### config.mk
export PLATFORM = ihp-sg13g2
export DESIGN_NAME = rf_wb_arbiter_flat
export DESIGN_NICKNAME = d
export VERILOG_FILES = /design/src/rtl/rf_wb_arbiter_if.sv /design/src/rtl/rf_wb_arbiter.sv /design/src/flat_wrapper.sv
export SDC_FILE = /design/constraint.sdc
export NUM_CORES = 1
export LEC_CHECK = 0
export BUFFER_PORTS_ARGS = -buffer_cell sg13g2_buf_2
export CAP_MARGIN = 20
export CORE_MARGIN = 30
export CORE_UTILIZATION = 35
export DETAILED_ROUTE_END_ITERATION = 16
export GPL_TIMING_DRIVEN = 0
export PLACE_DENSITY = 0.7
export RECOVER_POWER = 25
export SYNTH_ARGS = -nofsm -noshare
export SYNTH_HDL_FRONTEND = slang
export SYNTH_SLANG_ARGS = --single-unit
### constraint.sdc
create_clock -name clk -period 1.7 [get_ports clk]
set_clock_uncertainty 0.1 [all_clocks]
set_input_delay 0.255 -clock clk [delete_from_list [all_inputs] [get_ports clk]]
set_output_delay 0.255 -clock clk [all_outputs]
set_load 0.02 [all_outputs]
### src/rtl/rf_wb_arbiter_if.sv
// Writeback request bundle: NUM_REQ packed valid/addr/data lanes with a one-hot ready return.
// master = requester side, slave = arbiter side.
interface rf_wb_arbiter_if #(
    parameter int unsigned ADDR_WIDTH = 5,
    parameter int unsigned WORD_WIDTH = 32,
    parameter int unsigned NUM_REQ    = 3
);
    logic [NUM_REQ-1:0]            req_valid;
    logic [NUM_REQ*ADDR_WIDTH-1:0] req_addr;
    logic [NUM_REQ*WORD_WIDTH-1:0] req_data;
    logic [NUM_REQ-1:0]            req_ready;

    modport master (
        output req_valid,
        output req_addr,
        output req_data,
        input  req_ready
    );

    modport slave (
        input  req_valid,
        input  req_addr,
        input  req_data,
        output req_ready
    );
endinterface

### src/rtl/rf_wb_arbiter.sv
// Register-file write-port owner: clears all registers after reset, then round-robin
// arbitrates writeback requesters into one registered write per cycle, dropping writes to x0.
module rf_wb_arbiter #(
    parameter int unsigned ADDR_WIDTH = 5,
    parameter int unsigned WORD_WIDTH = 32,
    parameter int unsigned NUM_REQ    = 3
) (
    input  logic                  clk,
    input  logic                  rst,
    rf_wb_arbiter_if.slave        req_if,
    output logic                  rf_regWrite,
    output logic [ADDR_WIDTH-1:0] rf_write_addr,
    output logic [WORD_WIDTH-1:0] rf_data_in,
    output logic                  init_done
);
    localparam int unsigned PtrW = (NUM_REQ > 1) ? $clog2(NUM_REQ) : 1;
    localparam logic [ADDR_WIDTH-1:0] LastAddr = {ADDR_WIDTH{1'b1}};

    typedef enum logic {StClear, StRun} state_e;

    state_e                  state_q, state_d;
    logic [ADDR_WIDTH-1:0]   clr_cnt_q, clr_cnt_d;
    logic [PtrW-1:0]         rr_ptr_q, rr_ptr_d;
    logic                    we_q, we_d;
    logic [ADDR_WIDTH-1:0]   addr_q, addr_d;
    logic [WORD_WIDTH-1:0]   data_q, data_d;
    logic                    done_q, done_d;

    logic [NUM_REQ-1:0]      grant;
    logic                    grant_vld;
    logic [PtrW-1:0]         grant_idx;
    logic [PtrW-1:0]         cand;
    logic [ADDR_WIDTH-1:0]   sel_addr;
    logic [WORD_WIDTH-1:0]   sel_data;

    // Search starts just after the last winner; ready is gated by rst so nothing is granted in reset.
    always_comb begin
        grant     = '0;
        grant_vld = 1'b0;
        grant_idx = '0;
        cand      = '0;
        if (state_q == StRun && !rst) begin
            for (int unsigned k = 1; k <= NUM_REQ; k++) begin
                cand = PtrW'((32'(rr_ptr_q) + k) % NUM_REQ);
                if (!grant_vld && req_if.req_valid[cand]) begin
                    grant_vld = 1'b1;
                    grant_idx = cand;
                end
            end
            if (grant_vld) grant[grant_idx] = 1'b1;
        end
    end

    assign sel_addr = req_if.req_addr[32'(grant_idx) * ADDR_WIDTH +: ADDR_WIDTH];
    assign sel_data = req_if.req_data[32'(grant_idx) * WORD_WIDTH +: WORD_WIDTH];

    always_comb begin
        state_d   = state_q;
        clr_cnt_d = clr_cnt_q;
        rr_ptr_d  = rr_ptr_q;
        we_d      = 1'b0;
        addr_d    = addr_q;
        data_d    = data_q;
        done_d    = done_q;
        unique case (state_q)
            StClear: begin
                we_d      = 1'b1;
                addr_d    = clr_cnt_q;
                data_d    = '0;
                clr_cnt_d = clr_cnt_q + 1'b1;
                if (clr_cnt_q == LastAddr) begin
                    state_d = StRun;
                    done_d  = 1'b1;
                end
            end
            StRun: begin
                if (grant_vld) begin
                    rr_ptr_d = grant_idx;
                    // x0 is hardwired zero: accept the request but suppress the write.
                    we_d     = (sel_addr != '0);
                    addr_d   = sel_addr;
                    data_d   = sel_data;
                end
            end
            default: state_d = StClear;
        endcase
    end

    always_ff @(posedge clk) begin
        if (rst) begin
            state_q   <= StClear;
            clr_cnt_q <= '0;
            rr_ptr_q  <= PtrW'(NUM_REQ - 1);
            we_q      <= 1'b0;
            addr_q    <= '0;
            data_q    <= '0;
            done_q    <= 1'b0;
        end else begin
            state_q   <= state_d;
            clr_cnt_q <= clr_cnt_d;
            rr_ptr_q  <= rr_ptr_d;
            we_q      <= we_d;
            addr_q    <= addr_d;
            data_q    <= data_d;
            done_q    <= done_d;
        end
    end

    assign req_if.req_ready = grant;
    assign rf_regWrite      = we_q;
    assign rf_write_addr    = addr_q;
    assign rf_data_in       = data_q;
    assign init_done        = done_q;
endmodule

### src/flat_wrapper.sv
// flat-port wrapper written by rule: the top's interface ports become plain ports
module rf_wb_arbiter_flat 
#(
    parameter int unsigned ADDR_WIDTH = 5,
    parameter int unsigned WORD_WIDTH = 32,
    parameter int unsigned NUM_REQ    = 3
)
  (clk, rst, rf_regWrite, rf_write_addr, rf_data_in, init_done, req_if_req_valid, req_if_req_addr, req_if_req_data, req_if_req_ready);
  rf_wb_arbiter_if #(.ADDR_WIDTH(ADDR_WIDTH), .WORD_WIDTH(WORD_WIDTH), .NUM_REQ(NUM_REQ)) req_if_i ();
  input  logic clk;
  input  logic rst;
  output logic rf_regWrite;
  output logic [ADDR_WIDTH-1:0] rf_write_addr;
  output logic [WORD_WIDTH-1:0] rf_data_in;
  output logic init_done;
  input wire logic [$bits(req_if_i.req_valid)-1:0] req_if_req_valid;
  input wire logic [$bits(req_if_i.req_addr)-1:0] req_if_req_addr;
  input wire logic [$bits(req_if_i.req_data)-1:0] req_if_req_data;
  output wire logic [$bits(req_if_i.req_ready)-1:0] req_if_req_ready;
  assign req_if_i.req_valid = req_if_req_valid;
  assign req_if_i.req_addr = req_if_req_addr;
  assign req_if_i.req_data = req_if_req_data;
  assign req_if_req_ready = req_if_i.req_ready;
  rf_wb_arbiter #(.ADDR_WIDTH(ADDR_WIDTH), .WORD_WIDTH(WORD_WIDTH), .NUM_REQ(NUM_REQ)) u_core (.clk(clk), .rst(rst), .req_if(req_if_i), .rf_regWrite(rf_regWrite), .rf_write_addr(rf_write_addr), .rf_data_in(rf_data_in), .init_done(init_done));
endmodule
==> results of run 1 <==
[layer usage]
metal | vias to the layer above | share of wire [%] | global-route usage [%]
Metal3 | 62 | 40 | 9.69
Metal5 | - | 0.0061 | 0
Metal1 | 1508 | - | -
Metal4 | 2 | 1.7 | 0
Metal2 | 1276 | 58 | 17.4
[tightest hold or removal path, stage by stage, from the launching register on]
cell	delay, ns
dfrbpq_1	0.19
a21oi_1	0.05
nor2_1	0.03
[cell usage after synthesis, types with 2 or more instances]
library cell,number,area (sq um)
nand4_1,2,21.8
dfrbpq_1,47,2300
a21oi_1,7,63.5
or2_1,2,18.1
nor2b_2,3,38.1
a221oi_1,2,29.0
xor2_1,3,43.5
nor3_1,7,63.5
a22oi_1,33,358
buf_16,2,90.7
nor2b_1,4,36.3
buf_1,14,102
mux2_2,9,180
nor2_1,47,341
buf_2,3,27.2
buf_8,4,94.3
mux2_1,65,1180
nand2_1,3,21.8
inv_1,8,43.5
o21ai_1,7,63.5
buf_4,2,29.0
[timing repair]
action                                  in CTS  in global routing
endpoints found under the setup margin      36                 29
setup buffers                                6                 15
hold buffers                                 0                  0
pin swaps                                    1                  6
gates resized for setup                     26                 12
[cell families after synthesis]
| family | count (synthesis) | synth area share, % |
|---|---|---|
| AO/OA/AOI/OAI | 49 | 9.78 |
| other | 1 | 0.138 |
| multiplexers | 74 | 25.9 |
| buffers and inverters | 33 | 7.35 |
| AND/OR/NAND/NOR | 75 | 11.9 |
| XOR/XNOR | 4 | 1.10 |
| flip-flops | 47 | 43.8 |
[worst paths after layout]
path                                  startpoint                   end  slack (ns)  cells after the start
worst min register to register  u_core.init_done      u_core.init_done        0.19                      2
worst max-delay path              u_core.state_q   req_if_req_ready[2]        0.06                     10
worst max register to register    u_core.state_q  u_core.rf_data_in[2]        0.07                     12
worst min-delay path            u_core.init_done      u_core.init_done        0.19                      2
[flip-flops by register name, summed over array words and instances, names as in the netlist]
signal                count
u_core.state_q            1
u_core.rr_ptr_q           2
u_core.rf_data_in        32
u_core.rf_write_addr      5
u_core.clr_cnt_q          5
u_core.rf_regWrite        1
u_core.init_done          1
[power breakdown]
group	internal [mW]	switching (mW)
combinational	0.121	0.0808
clock	0.197	0.244
sequential	1.50	0.00630
total	1.82	0.331
[area by class of cell]
| cell class | instances | area (sq um) |
|---|---|---|
| Tie cell | 47 | 341 |
| Multi-Input combinational cell | 202 | 2560 |
| Timing Repair Buffer | 200 | 1910 |
| Inverter | 8 | 56.2 |
| Sequential cell | 47 | 2300 |
| Clock inverter | 1 | 5.44 |
| Clock buffer | 9 | 131 |
| Fill cell | 893 | 7100 |
| Buffer | 23 | 345 |
[stage by stage]
stage / utilization (%) / cell area (sq um)
after floorplan: - / 5590
after global placement: 47.6 / 7010
after detailed placement: 48.6 / 7170
after CTS: 50.7 / 7480
after global routing: 51.9 / 7650
final: 51.9 / 7650
==> impl_metrics.yaml, run 1 <==
critical_path:
  path_max_fanout: 5
  crit_arrival_ns: 1.28
  path_cells: "buf_8 -> nor2b_2 -> nand4_1 -> buf_2 -> buf_8 -> buf_16 -> buf_16 -> buf_16 -> inv_8 -> buf_8"
  start_kind: "flip-flop"
  cp-end-kind: "output pin"
  cp_slowest_cell: "dfrbpq_2"
  crit_type: "flip-flop to output pin"
  critPathRequiredTime_ns: 1.34
  path_buf_inv: 8
  slowest_delay_ns: 0.20
  cp_top_family: "buffers and inverters"
layout:
  nNetsFinal: 654
  diodes: 0
  layout_common_cells: "148 x buf_2, 65 x mux2_1, 60 x buf_1"
  stdcell_count: 537
  drive_above_1_share_pct: 35.0
  final_common_cell: "buf_2"
  area_growth_pct: 45.6
die:
  num_tap_cells: 0
  chipWidth_um: 183
  ioPinCount: 158
  core_region_area_sq_um: 14700
  row_count: 32
  die-area_sq_um: 33300
  die-height_um: 183
  initial_core_util_pct: 35.6
timing:
  hold_viol_final: 0
  setup_viol: 0
  whs_ns: 0.195
  min_period_over_period_pct: 96.2
  drv_fanout: 0
  slew_violations: 0
  worst_pin_slew_ns: 0.246
  tns_ns: 0
  fin_ws_ns: 0.0648
  min_period_ns: 1.64
  max_freq_mhz: 612
  relSlewSlack_pct: 90.2
  rsz0062_at_grt: "yes"
grt:
  grt_pass1_wl_mm: 23.5
  first_global_vias: 2971
  grt_overflow_total: 0
  antenna_found_initial: 0
  grt_max_degree: 9
  grt.total_usage_pct: 6.55
detailed_routing:
  wl_metal3_mm: 6.61
  drt-initial-drc-count: 146
  wl_mm: 16.5
  wl_metal2_mm: 9.56
  final_antenna_net_count: 0
  wl_metal4_um: 283
  wl_per_cell_um: 30.6
  drc_errors: 0
  vias: 2848
  via_per_inst: 5.30
  drt-pass1-iter-count: 4
placed_design:
  dp_cells: 508
  io_buffers: 157
  dp_slack_ns: -0.607
  dp_hpwl_mm: 14.1
  place_congestion: 0.560
power_and_ir_drop:
  totalPowerFinal_mw: 2.15
  leakage_nw: 486
  vdd_drop_max_mv: 3.90
  p_per_area_nw_per_um2: 281
yosys:
  netlist_area_sq_um: 5260
  yosysSeqAreaShare_pct: 43.8
  synth_cell_types: 30
  synth_seq_cells: 47
  yosysWarnings: 1
  synthCells: 283
  synth_ff_type: "dfrbpq_1"
  post_synth.cell_area_avg_sq_um: 18.6
worst_hold_path:
  hp-class: "flip-flop to flip-flop"
clock_tree:
  path_clk_slew_ns: 0.05
  cts_buffers: 9
  insertion_delay_ns: 0.23
  cts-htree-levels: 3
  cts_root_buf: "buf_4"
  cts_buffer_depth: 2
  cts_tree: "done"
  cts_num_sinks: 47
status:
  status: "finished clean"
flow_run:
  maxCapViolCount: 0
No activity file was read; power rests on OpenSTA's default activity.
==> inputs of run 2 (changes only) <==
--- a/config.mk
+++ b/config.mk
@@ -11,8 +11,10 @@
 export CORE_UTILIZATION = 35
 export DETAILED_ROUTE_END_ITERATION = 16
 export GPL_TIMING_DRIVEN = 0
+export MAX_ROUTING_LAYER = Metal4
 export PLACE_DENSITY = 0.7
 export RECOVER_POWER = 25
+export SETUP_SLACK_MARGIN = 0.2
 export SYNTH_ARGS = -nofsm -noshare
 export SYNTH_HDL_FRONTEND = slang
 export SYNTH_SLANG_ARGS = --single-unit
==> impl_metrics.yaml, run 2 (same netlist as run 1, synthesis figures left out) <==
power_and_ir_drop:
  leakage_nw: 476
  clockPowerShare_pct: 20.6
  pwr-share-seq_pct: 69.7
  p_per_area_nw_per_um2: 271
  p_switching_mw: 0.338
  power_frac_comb_pct: 9.7
  switching_share_pct: 15.7
  vdd_drop_max_mv: 4.72
  p_int_mw: 1.82
layout:
  layout_common_cells: "151 x buf_2, 65 x mux2_1, 55 x buf_1"
  diodes: 0
  largest_reg_flops: 32
  nNetsFinal: 663
  drive_above_1_share_pct: 38.5
  design_area_sq_um: 7960
  final_common_cell: "buf_2"
  stdcell_count: 546
  area_growth_pct: 51.4
critical_path:
  path_max_fanout: 8
  crit_type: "flip-flop to flip-flop"
  critPathRequiredTime_ns: 1.71
  path_cells: "buf_8 -> buf_16 -> nand3b_1 -> a221oi_1 -> buf_4 -> buf_16 -> buf_16 -> buf_16 -> buf_16 -> buf_1 -> mux2_1 -> mux2_1 -> a22oi_1 -> nor2_1"
  cp_slowest_cell: "dfrbpq_1"
  cp-end-kind: "flip-flop"
  crit_arrival_ns: 1.71
  start_kind: "flip-flop"
  slowest_delay_ns: 0.20
  cp_common_cell: "buf_16"
timing:
  drv_fanout: 0
  min_period_ns: 1.70
  slew_violations: 0
  max_freq_mhz: 588
  worst_pin_slew_ns: 0.244
  fin_ws_ns: -0.00111
  rsz0062_at_grt: "yes"
  relSlewSlack_pct: 90.3
  setup_viol: 2
  hold_viol_final: 0
  min_period_over_period_pct: 100
  tns_ns: -0.00195
detailed_routing:
  final_antenna_net_count: 0
  wl_metal2_mm: 9.97
  wl_metal3_mm: 6.70
  vias: 2834
  drc_errors: 0
  drt-initial-drc-count: 123
  wl_metal4_um: 289
  drt-pass1-iter-count: 4
  wl_per_cell_um: 31.1
  via_per_inst: 5.19
  wl_mm: 17.0
grt:
  grt_overflow_total: 0
  grt_pass1_wl_mm: 24.1
  antenna_found_initial: 0
  first_global_vias: 3055
  grt_max_degree: 9
  grt.total_usage_pct: 9.29
placed_design:
  dp_slack_ns: -0.607
  dp_cells: 508
  dp_hpwl_mm: 14.1
  place_congestion: 0.699
  io_buffers: 157
  placed_cell_area_sq_um: 7170
clock_tree:
  cts_root_buf: "buf_4"
  cts_buffers: 9
  cts_num_sinks: 47
  path_clk_slew_ns: 0.05
  cts-htree-levels: 3
  cts_tree: "done"
  cts_buffer_depth: 2
  insertion_delay_ns: 0.23
die:
  chipWidth_um: 183
  die-area_sq_um: 33300
  die-height_um: 183
  row_count: 32
  initial_core_util_pct: 35.6
  core_region_area_sq_um: 14700
  num_tap_cells: 0
  ioPinCount: 158
status:
  status: "finished with violations"
  violations: "setup timing"
worst_hold_path:
  hp-class: "input pin to flip-flop"
flow_run:
  maxCapViolCount: 0
## run 2: cell types whose count changed in the layout (fill, tap and decap cells not counted), sizes merged
cell and delta:
buf +9
## run 2: what timing repair did
action                                  in CTS  in global routing
setup buffers                               16                 12
resized for setup                           47                 19
hold buffers                                 0                  0
endpoints found under the setup margin      42                 41
pin swaps                                    9                 31
## run 2: cell type report
| type | instances | area, sq um |
|---|---|---|
| inverter | 8 | 56.2 |
| clock buffer | 9 | 131 |
| buffer | 25 | 377 |
| fill | 871 | 6790 |
| clock inverter | 1 | 5.44 |
| multi-input combinational | 202 | 2610 |
| tie | 47 | 341 |
| timing repair buffer | 207 | 2130 |
| sequential | 47 | 2300 |
## run 2: power by group through the flow
stage,clock (mW),combinational [mW],sequential (mW)
3_3_place_gp,0,0.189,1.52
5_1_grt,0.497,0.228,1.50
6_report,0.444,0.210,1.51
3_5_place_dp,0,0.200,1.53
4_1_cts,0.455,0.203,1.50
2_1_floorplan,0,0.0857,1.53
## run 2: metal layers
metal	share of wire [%]	track usage, %
Metal3	40	9.75
Metal2	59	18.0
Metal5	0	-
Metal4	1.7	0
## run 2: final timing paths
check                   start                   end  slack, ns  cells after the start
min                       rst        u_core.state_q       0.19                      3
max            u_core.state_q  u_core.rf_data_in[5]     -0.001                     14
min reg2reg  u_core.init_done      u_core.init_done       0.19                      2
max reg2reg    u_core.state_q  u_core.rf_data_in[5]     -0.001                     14
## run 2: through the flow
step	power (mW)	hold slack (ns)	util, %
after global routing	2.23	0.190	53.9
after CTS	2.16	0.180	52.6
final	2.16	0.194	53.9
after global placement	1.71	0.177	47.6
after detailed placement	1.73	0.181	48.6
after floorplan	1.61	0.196	-
## run 2: worst max-delay path: cells and delay by family, from the launching register on
family	cells	cell delay [ns]
buf+inv	8	0.65
mux	2	0.28
compound gates	2	0.22
flops	1	0.20
simple gates	2	0.13
==> inputs of run 3 (changes only) <==
--- a/config.mk
+++ b/config.mk
@@ -12,7 +12,7 @@
 export DETAILED_ROUTE_END_ITERATION = 16
 export GPL_TIMING_DRIVEN = 0
 export MAX_ROUTING_LAYER = Metal4
-export PLACE_DENSITY = 0.7
+export PLACE_DENSITY = 0.73
 export RECOVER_POWER = 25
 export SETUP_SLACK_MARGIN = 0.2
 export SYNTH_ARGS = -nofsm -noshare
==> impl_metrics.yaml, run 3 (same netlist as run 1, synthesis figures left out) <==
status:
  status: "finished clean"
timing:
  min_period_over_period_pct: 96.3
  rsz0062_at_grt: "yes"
  max_freq_mhz: 611
  slew_violations: 0
  drv_fanout: 0
  min_period_ns: 1.64
  hold_viol_final: 0
  whs_ns: 0.182
  relSlewSlack_pct: 90.4
  worst_pin_slew_ns: 0.242
  setup_viol: 0
placed_design:
  placed_cell_area_sq_um: 7170
  dp_hpwl_mm: 13.9
  io_buffers: 157
  place_congestion: 0.713
detailed_routing:
  drc_errors: 0
  final_antenna_net_count: 0
  wl_mm: 16.3
  wl_per_cell_um: 30.5
  drt-pass1-iter-count: 4
  vias: 2700
  drt-initial-drc-count: 95
  via_per_inst: 5.05
critical_path:
  rrSetupSlack_ns: 0.06
  cp_common_cell: "buf_16"
  path_max_fanout: 7
  path_cells: "buf_8 -> buf_16 -> nand3b_1 -> a221oi_1 -> buf_4 -> buf_16 -> buf_16 -> buf_1 -> mux2_2 -> mux2_1 -> nor2b_1 -> a221oi_1"
  crit_type: "flip-flop to flip-flop"
  slowest_delay_ns: 0.19
  critPathRequiredTime_ns: 1.70
  cp-end-kind: "flip-flop"
  cp_slowest_cell: "dfrbpq_2"
  crit_arrival_ns: 1.63
  start_kind: "flip-flop"
grt:
  antenna_found_initial: 0
  grt_max_degree: 9
  first_global_vias: 2965
  grt_overflow_total: 0
  grt_pass1_wl_mm: 23.5
  grt.total_usage_pct: 8.98
die:
  num_tap_cells: 0
  ioPinCount: 158
  die-area_sq_um: 33300
  chipWidth_um: 183
  die-height_um: 183
  initial_core_util_pct: 35.6
  row_count: 32
  core_region_area_sq_um: 14700
clock_tree:
  cts_root_buf: "buf_4"
  cts_tree: "done"
  cts_buffers: 9
  cts_buffer_depth: 2
  ctsHoldBuffers: 0
  cts-htree-levels: 3
  insertion_delay_ns: 0.23
  cts_num_sinks: 47
  path_clk_slew_ns: 0.05
layout:
  fillers: 844
  nNetsFinal: 652
  largest_reg_flops: 32
  drive_above_1_share_pct: 36.6
  design_area_sq_um: 8050
  diodes: 0
  area_growth_pct: 53.2
  layout_common_cells: "143 x buf_2, 65 x mux2_1, 53 x buf_1"
  final_common_cell: "buf_2"
power_and_ir_drop:
  vdd_drop_max_mv: 8.58
  leakage_nw: 479
  p_per_area_nw_per_um2: 267
  totalPowerFinal_mw: 2.15
flow_run:
  maxCapViolCount: 0
worst_hold_path:
  hp-class: "flip-flop to flip-flop"
-- run 3: changes by cell type in the layout (fill, tap and decap cells not counted), moves of 2 or more --
cell     before  now
a21oi_2       5    1
buf_8        13    4
buf_1        55   53
buf_2       151  143
buf_16        8   18
a21oi_1       2    6
buf_4        14   12
-- run 3: metrics by stage --
step	TNS (ns)	utilization, %	instances	setup slack [ns]
global route	-0.0695	54.6	535	-0.0308
CTS	0	54.1	532	0.0289
global placement	-0.0178	47.6	486	-0.0178
floorplan	0	-	329	0.237
detailed placement	-8.67	48.6	508	-0.561
finish	0	54.6	535	0.0635
-- run 3: final cells by class --
cell class | count | area [sq um] | area share, %
Buffer | 25 | 421 | 5.23
Timing Repair Buffer | 196 | 2220 | 27.5
Multi-Input combinational cell | 202 | 2580 | 32.0
Clock inverter | 1 | 5.44 | 0.0676
Tie cell | 47 | 341 | 4.24
Inverter | 8 | 56.2 | 0.699
Sequential cell | 47 | 2300 | 28.6
Clock buffer | 9 | 131 | 1.62
-- run 3: what timing repair did --
| action | 4_1_cts | 5_1_grt |
|---|---|---|
| pin swaps | 11 | 18 |
| cloned | 0 | 0 |
| setup buffers | 14 | 3 |
| resized for setup | 54 | 11 |
| endpoints found under the setup margin | 42 | 40 |
-- run 3: critical path: cells and delay by family (launching register included) --
family                 cells  cell delay (ns)
AO/OA/AOI/OAI              2             0.21
flip-flops                 1             0.19
AND/OR/NAND/NOR            2             0.15
multiplexers               2             0.33
buffers and inverters      6             0.51
-- run 3: final timing paths --
check                    from            endpoint  depth (start not counted)
min          u_core.init_done    u_core.init_done                          2
max            u_core.state_q  u_core.rf_regWrite                         12
max reg2reg    u_core.state_q  u_core.rf_regWrite                         12
min reg2reg  u_core.init_done    u_core.init_done                          2
-- run 3: routing by layer --
layer	up-vias	routed length (um)	track usage (%)
Metal1	1507	-	-
Metal2	1177	9440	16.9
Metal3	16	6750	9.83
Metal4	0	112	0
Metal5	-	0	-
-- run 3: power by group --
part,switching (mW),internal [mW]
logic,0.0809,0.121
clock network,0.249,0.197
registers,0.00601,1.50
total,0.336,1.82
